**src/rtl/regfile_pkg.sv**
```systemverilog
// Shared helpers for the multi-port register file: address width and byte merge.
// Words up to MAX_W bits are supported; callers zero-extend in and truncate out.
package regfile_pkg;

  localparam int MAX_W     = 512;
  localparam int MAX_BYTES = MAX_W / 8;

  typedef logic [MAX_W-1:0]     word_t;
  typedef logic [MAX_BYTES-1:0] be_t;

  function automatic int clog2(input int n);
    int r;
    r = 0;
    while ((1 << r) < n) r++;
    return r;
  endfunction

  // Enabled bytes come from new_w, the rest keep old_w.
  function automatic word_t merge(input word_t old_w, input word_t new_w, input be_t be);
    word_t r;
    r = old_w;
    for (int b = 0; b < MAX_BYTES; b++)
      if (be[b]) r[b*8 +: 8] = new_w[b*8 +: 8];
    return r;
  endfunction

endpackage

```
**src/rtl/regfile_rd_port.sv**
```systemverilog
// One registered read port: address decode, write-first bypass, rdata/rvalid regs.
module regfile_rd_port
  import regfile_pkg::*;
#(
  parameter int DATA_W = 64,
  parameter int DEPTH  = 8,
  parameter int AW     = 3,
  parameter int BYTES  = DATA_W / 8
) (
  input  logic                          clk,
  input  logic                          rst_n,
  input  logic                          clr,
  input  logic                          re,
  input  logic [AW-1:0]                 raddr,
  input  logic                          we,
  input  logic [AW-1:0]                 waddr,
  input  logic [DATA_W-1:0]             wdata,
  input  logic [BYTES-1:0]              wbe,
  input  logic [DEPTH-1:0][DATA_W-1:0]  mem,
  output logic [DATA_W-1:0]             rdata,
  output logic                          rvalid
);

  logic [DATA_W-1:0] stored;
  logic [DATA_W-1:0] rd_nxt;
  logic              hit;

  // Equality decode keeps out-of-range addresses at zero without a range compare.
  always_comb begin
    stored = '0;
    hit    = 1'b0;
    for (int k = 0; k < DEPTH; k++)
      if (raddr == AW'(k)) begin
        stored = mem[k];
        hit    = 1'b1;
      end
    rd_nxt = stored;
    if (clr || !hit)
      rd_nxt = '0;
    else if (we && (waddr == raddr))
      rd_nxt = DATA_W'(merge(word_t'(stored), word_t'(wdata), be_t'(wbe)));
  end

  always_ff @(posedge clk or negedge rst_n) begin
    if (!rst_n) begin
      rdata  <= '0;
      rvalid <= 1'b0;
    end else begin
      rvalid <= re;
      if (re) rdata <= rd_nxt;
    end
  end

endmodule

```
**src/rtl/regfile_mp.sv**
```systemverilog
// Multi-read-port register file: byte-masked write port, N_RD bypassed read ports,
// synchronous clear, per-word written flags and a flat view of all words.
module regfile_mp
  import regfile_pkg::*;
#(
  parameter  int DATA_W = 64,
  parameter  int DEPTH  = 8,
  parameter  int N_RD   = 2,
  localparam int AW     = clog2(DEPTH),
  localparam int BYTES  = DATA_W / 8
) (
  input  logic                     clk,
  input  logic                     rst_n,
  input  logic                     clr,
  input  logic                     we,
  input  logic [AW-1:0]            waddr,
  input  logic [DATA_W-1:0]        wdata,
  input  logic [BYTES-1:0]         wbe,
  input  logic [N_RD-1:0]          re,
  input  logic [N_RD*AW-1:0]       raddr,
  output logic [N_RD*DATA_W-1:0]   rdata,
  output logic [N_RD-1:0]          rvalid,
  output logic [DEPTH-1:0]         written,
  output logic [DEPTH*DATA_W-1:0]  q_all
);

  logic [DEPTH-1:0][DATA_W-1:0] mem;
  logic [DEPTH-1:0][DATA_W-1:0] mem_nxt;

  for (genvar k = 0; k < DEPTH; k++) begin : g_word
    assign mem_nxt[k] = DATA_W'(merge(word_t'(mem[k]), word_t'(wdata), be_t'(wbe)));
  end

  always_ff @(posedge clk or negedge rst_n) begin
    if (!rst_n) begin
      mem     <= '0;
      written <= '0;
    end else if (clr) begin
      mem     <= '0;
      written <= '0;
    end else if (we) begin
      for (int k = 0; k < DEPTH; k++)
        if (waddr == AW'(k)) begin
          mem[k]     <= mem_nxt[k];
          written[k] <= 1'b1;
        end
    end
  end

  assign q_all = mem;

  for (genvar i = 0; i < N_RD; i++) begin : g_rd
    regfile_rd_port #(
      .DATA_W (DATA_W),
      .DEPTH  (DEPTH),
      .AW     (AW),
      .BYTES  (BYTES)
    ) u_rd (
      .clk    (clk),
      .rst_n  (rst_n),
      .clr    (clr),
      .re     (re[i]),
      .raddr  (raddr[i*AW +: AW]),
      .we     (we),
      .waddr  (waddr),
      .wdata  (wdata),
      .wbe    (wbe),
      .mem    (mem),
      .rdata  (rdata[i*DATA_W +: DATA_W]),
      .rvalid (rvalid[i])
    );
  end

endmodule

```
**config.mk**
```make
export PLATFORM = ihp-sg13g2
export DESIGN_NAME = regfile_mp
export DESIGN_NICKNAME = d
export VERILOG_FILES = /design/src/rtl/regfile_pkg.sv /design/src/rtl/regfile_rd_port.sv /design/src/rtl/regfile_mp.sv
export SDC_FILE = /design/constraint.sdc
export NUM_CORES = 2
export LEC_CHECK = 0
export BUFFER_PORTS_ARGS = -buffer_cell sg13g2_buf_2
export CORE_MARGIN = 35
export CORE_UTILIZATION = 52
export CTS_BUF_LIST = sg13g2_buf_4
export DETAILED_ROUTE_END_ITERATION = 6
export GPL_ROUTABILITY_DRIVEN = 1
export PLACE_DENSITY = 0.85
export SYNTH_ARGS = -nofsm -noshare
export SYNTH_HDL_FRONTEND = slang
export SYNTH_SLANG_ARGS = --single-unit
```
**constraint.sdc**
```tcl
create_clock -name clk -period 1.1 [get_ports clk]
set_clock_uncertainty 0.1 [all_clocks]
set_input_delay 0.055 -clock clk [delete_from_list [all_inputs] [get_ports clk]]
set_output_delay 0.055 -clock clk [all_outputs]
set_load 0.01 [all_outputs]
```
==> Word level (Yosys, flattened, before mapping) <==
Cells that the tools add are included.
{ "totals": {"reg_bits": 650, "input_bits": 87} }
{ "classes": {"n_reduce_logical": 98, "n_mux": 80, "eq_ne": 23} }
{ "ops": {"columns": ["op", "n"], "rows": [
  ["64-bit two-way mux", 28],
  ["512-bit two-way mux", 2],
  ["8-bit two-way mux", 26],
  ["3-bit AND reduction", 64],
  ["3-bit equality test (second input constant)", 12],
  ["2-bit nonzero test", 17],
  ["1-bit two-way mux", 24],
  ["3-bit by 2-bit equality test with 1-bit output (second input constant)", 6],
  ["2-bit AND reduction", 8],
  ["3-bit by 1-bit equality test with 1-bit output (second input constant)", 3],
  ["3-bit zero test", 3],
  ["3-bit equality test", 2],
  ["1-bit logical AND", 2],
  ["1-bit zero test", 2],
  ["1-bit logical OR", 2]
]} }

==> Logic depth before layout (Yosys ltp) <==
{ "logic_depth": {"depth_word": 12, "depth_mapped": 9, "depth_no_buf": 5} }

==> By module <==
A second synthesis with hierarchy kept.
{ "hier_totals": {"cells_unflattened": 3699, "hier_area_um2": 68844.2} }
{ "by_module_without_submodules": {"columns": ["mod", "instances", "area_each_um2", "cells_each"], "rows": [
  ["regfile_mp", 1, 43634.5, 1921],
  ["regfile_rd_port", 2, 12604.9, 889]
]} }

==> Worst setup path after synthesis <==
OpenSTA, ideal clock, no wires.
{ "synth_timing": {"kind": "input to register", "start": "input we", "end": "register mem (netlist bit q_all[424])", "t_required_ps": 878, "path_stages": 9, "path_slack_ps": 9, "arrival_ps": 869, "path_cell_list": "buf_8 > nor2b_1 > buf_4 > nand3_1 > nor2b_1 > buf_8 > nor2_2 > buf_8 > mux2_1"} }
{ "synth_via": {"elab_chain_len": 2} }
{ "synth_lines": {"columns": ["item", "line_no", "rtl"], "rows": [
  ["from (decl)", "regfile_mp.sv:15", "input logic we,"],
  ["2-bit nonzero test (no line)", null, null],
  ["3-bit AND reduction (no line)", null, null],
  ["to (signal, indexed assignment)", "regfile_mp.sv:44", "mem[k] <= mem_nxt[k];"],
  ["to (decl)", "regfile_mp.sv:27", "logic [DEPTH-1:0][DATA_W-1:0] mem;"]
]} }
Every way passes these cells.
A chain may end at the register's enable or synchronous reset.

==> Final worst setup path <==
{ "layout_timing": {"start": "register mem (netlist bit q_all[150])", "end": "register g_rd[0].u_rd.rdata[22]"} }
{ "layout_via": {"elab_chain_len": 9} }
{ "layout_lines": {"columns": ["item", "line_no", "rtl"], "rows": [
  ["64-bit two-way mux * (6 in a row)", "regfile_rd_port.sv:33", "if (raddr == AW'(k)) begin"],
  ["8-bit two-way mux", "regfile_pkg.sv:23", "if (be[b]) r[b*8 +: 8] = new_w[b*8 +: 8];"],
  ["64-bit two-way mux *", "regfile_rd_port.sv:40", "else if (we && (waddr == raddr))"],
  ["64-bit two-way mux *", "regfile_rd_port.sv:38", "if (clr || !hit)"],
  ["to (signal assigned)", "regfile_rd_port.sv:50", "if (re) rdata <= rd_nxt;"],
  ["to (decl)", "regfile_rd_port.sv:20", "output logic [DATA_W-1:0] rdata,"]
]} }
Mark *: on every way between the ends. The rest lies on a longest branch, timed or not.

==> qor.csv <==
stage,metric,value,unit
synthesis,yosysUniqueCellTypes,33,
finish,drive_above_1_share,39.8,%
timing,drv_fanout,1,
global_route,grt_pass1_vias,35300,
route,first_pass_iters,6,
hold_path,hold_class,in2reg,
synthesis,synth_common_cells,"dfrbpq_1 (650), mux2_1 (648), a22oi_1 (269)",
synthesis,seq_area_frac_synth,50.6,%
pwr,power.share.combinational,28.3,%
place,numPlacedInstances,4234,
synthesis,netlist_area,62900,sq um
die,fp.dieW,418,microns
critical_path,r2r_start,q_all[150]$_DFFE_PN0P_,
clock_network,cts.sinks,650,
hold_path,worstHoldStart,raddr[4],
route,routed_wl,346,mm
finish,final_nets,5491,
critical_path,crit_fanout,3,
timing,final_max_slew_viol_count,0,
timing,finalCriticalPeriod,1.42,ns
global_route,grt_overflow,0,
critical_path,max_stage_delay,0.34,ns
timing,worst_slew_pin_slew,0.484,ns
timing,hold_viol_final,1,
route,first_iter_violations,7595,
die,dieArea,175000,sq um
critical_path,arrival,1.77,ns
pwr,p_int,51200,uW
pwr,peakVddDrop,16600,uV
route,routedWlPerCell,63.2,microns
timing,slew_headroom,80.7,%
die,initial_core_util,52.6,%
die,taps,0,
synthesis,synth_top_area_share,50.6,%
clock_network,clkTransAtPathRegs,0.07,ns
die,ioPinCount,737,
critical_path,cp.required,1.45,ns
critical_path,endpoint_kind,register,
pwr,switchingPower,19300,uW
global_route,track_usage,18.9,%
clock_network,clock_path_buffers,3,
clock_network,clk_latency,0.63,ns
route,via_per_inst,8.49,
finish,area_growth,58.5,%
synthesis,ys_ff_latch,650,
timing,max_freq,706,MHz
place,dpl.hpwl,185,mm
synthesis,syn_area_per_cell,21.1,sq um
synthesis,yosysMostFrequentCell,dfrbpq_1,
critical_path,critPathKind,reg2reg,
route,num_vias,46500,
critical_path,cpMaxStageDelayCell,a221oi_1,
outcome,status,finished with violations,
critical_path,startpoint_type,register,
die,dieHeight,418,microns
finish,nFillCells,3157,
clock_network,cts_buffers,129,
synthesis,syn_nets,3070,
run,drv_cap,0,
place,gp_congestion,0.634,
die,rows,91,
critical_path,cp-startpoint,q_all[150]$_DFFE_PN0P_,
synthesis,yosys-top-cells-area,"dfrbpq_1 (51%), mux2_1 (19%), a22oi_1 (4.6%), mux4_1 (4.6%), o21ai_1 (2.9%)",
global_route,grt_max_degree,17,
timing,finalCritPeriodShare,129,%
pwr,power_density,708,nW/um^2
timing,timing.hold.ws,-0.101,ns
clock_network,tritoncts,done,
timing,setup_slack,-0.316,ns
synthesis,synth_cells,2983,
synthesis,yosys.area.top_type,dfrbpq_1,
finish,final_cells,5477,
place,portBuffers,736,
global_route,antenna_found_initial,4,
route,drtAntennaViolNets,0,
pwr,power_switching_share,27.4,%
global_route,grt_pass1_wl,361,mm
route,remaining_drc_errors,0,
pwr,clkPwrFrac,17.6,%
timing,setup_viol_count_final,276,
clock_network,htree_num_levels,4,
timing,rsz0062_at_grt,yes,
pwr,power.leakage,2.65,uW
pwr,seqPwrFrac,54.1,%
die,core-area,120000,sq um
synthesis,yosys_warnings,1,
synthesis,ys.flop_type,dfrbpq_1,
critical_path,crit_chain,buf_1 > mux2_1 > a22oi_1 > nand2_1 > a221oi_1 > o21ai_1,
outcome,violations,"negative hold slack, max-fanout violations, negative setup slack",
clock_network,cts_root_buf,buf_4,
registers in the layout, summed over array words and instances, names as in the netlist:
name	count
q_all	512
g_rd.u_rd.rdata	128
written	8
g_rd.u_rd.rvalid	2
cell type report:
type	count	area (sq um)	area share [%]
Clock inverter	73	463	0.464
Antenna cell	2	10.9	0.0109
Inverter	38	212	0.213
Sequential cell	650	33000	33.1
Multi-Input combinational cell	1921	26500	26.6
Clock buffer	129	1870	1.88
Timing Repair Buffer	2664	37700	37.8
worst paths after layout:
check | slack, ns | cells after the start | endpoint
setup / recovery | -0.32 | 6 | g_rd[0].u_rd.rdata[22]$_DFFE_PN0P_
hold / removal | -0.10 | 5 | g_rd[1].u_rd.rdata[61]$_DFFE_PN0P_
setup reg to reg | -0.32 | 6 | g_rd[0].u_rd.rdata[22]$_DFFE_PN0P_
hold reg to reg | 0.24 | 2 | g_rd[1].u_rd.rdata[39]$_DFFE_PN0P_
max in group asynchronous | -0.07 | 7 | q_all[240]$_DFFE_PN0P_
min in group asynchronous | 0.06 | 4 | q_all[154]$_DFFE_PN0P_
worst max-delay path: cells and delay by family (launching register included):
kind	cells	cell delay [ns]
compound gates	3	0.58
flops	1	0.21
mux	1	0.16
buf+inv	1	0.13
simple gates	1	0.11
stage by stage:
step / worst slack [ns] / utilization [%] / area, sq um / total power [uW] / setup TNS (ns)
2_1_floorplan: 0.00895 / - / 62900 / 42100 / 0
3_3_place_gp: -0.472 / 64.2 / 76700 / 48500 / -128.56
3_5_place_dp: -0.577 / 64.2 / 76800 / 48800 / -154.18
4_1_cts: -0.0482 / 71.9 / 85900 / 61200 / -0.476
5_1_grt: -0.300 / 83.4 / 99700 / 71100 / -56.74
6_report: -0.316 / 83.4 / 99700 / 70600 / -17.12
cells in the final DEF (no fill, tap or decap), types with 9 or more instances in the layout:
cell | synthesis | routed
nand2_1 | 129 | 126
mux2_1 | 648 | 648
a221oi_1 | 109 | 109
dfrbpq_2 | 0 | 644
nor2_2 | 10 | 14
inv_1 | 35 | 78
buf_8 | 45 | 900
buf_4 | 81 | 241
a21oi_1 | 112 | 104
buf_16 | 3 | 15
buf_2 | 178 | 306
inv_2 | 3 | 30
and2_1 | 69 | 69
nand3_1 | 24 | 24
mux4_1 | 76 | 76
a21oi_2 | 1 | 9
dlygate4sd3_1 | 0 | 185
nor2_1 | 113 | 109
nor3_1 | 18 | 13
buf_1 | 67 | 1145
o21ai_1 | 198 | 198
a22oi_1 | 269 | 269
nand2b_1 | 15 | 15
and3_1 | 9 | 9
nor2b_1 | 81 | 81
routing by layer:
metal   track usage, %  routed length [microns]  vias to the layer above  part of all wire, %
Metal4            5.56                    84900                      811                   25
Metal1               -                        -                    16500                    -
Metal3            27.8                   123000                     7299                   36
Metal2            43.6                   132000                    21900                   38
Metal5           0.702                     6210                        -                  1.8
repair_timing:
action | CTS | global route
hold endpoints to repair | 846 | 59
hold buffers | 176 | 14
gates resized for setup | 715 | 727
setup buffers | 117 | 761
endpoints found under the setup margin | 524 | 688
gates cloned | 0 | 0
pin swaps | 0 | 60
power groups by stage:
stage                     logic [uW]  clock network (uW)  registers [uW]
final                          20000               12400           38200
after CTS                      13100               10500           37600
after floorplan                 4850                   0           37300
after global routing           20300               12600           38200
after global placement         11100                   0           37400
after detailed placement       11400                   0           37500
cells by family after synthesis:
family                    count (synthesis)  share of synthesized area [%]
DFF                                     650                           50.6
buffers and inverters                   412                           7.45
AOI/OAI and AO/OA                       695                           11.8
xor gates and xnor gates                  6                          0.139
and+or+nand+nor                         496                           6.68
muxes                                   724                           23.3
Power figures use the tool's default switching activity.
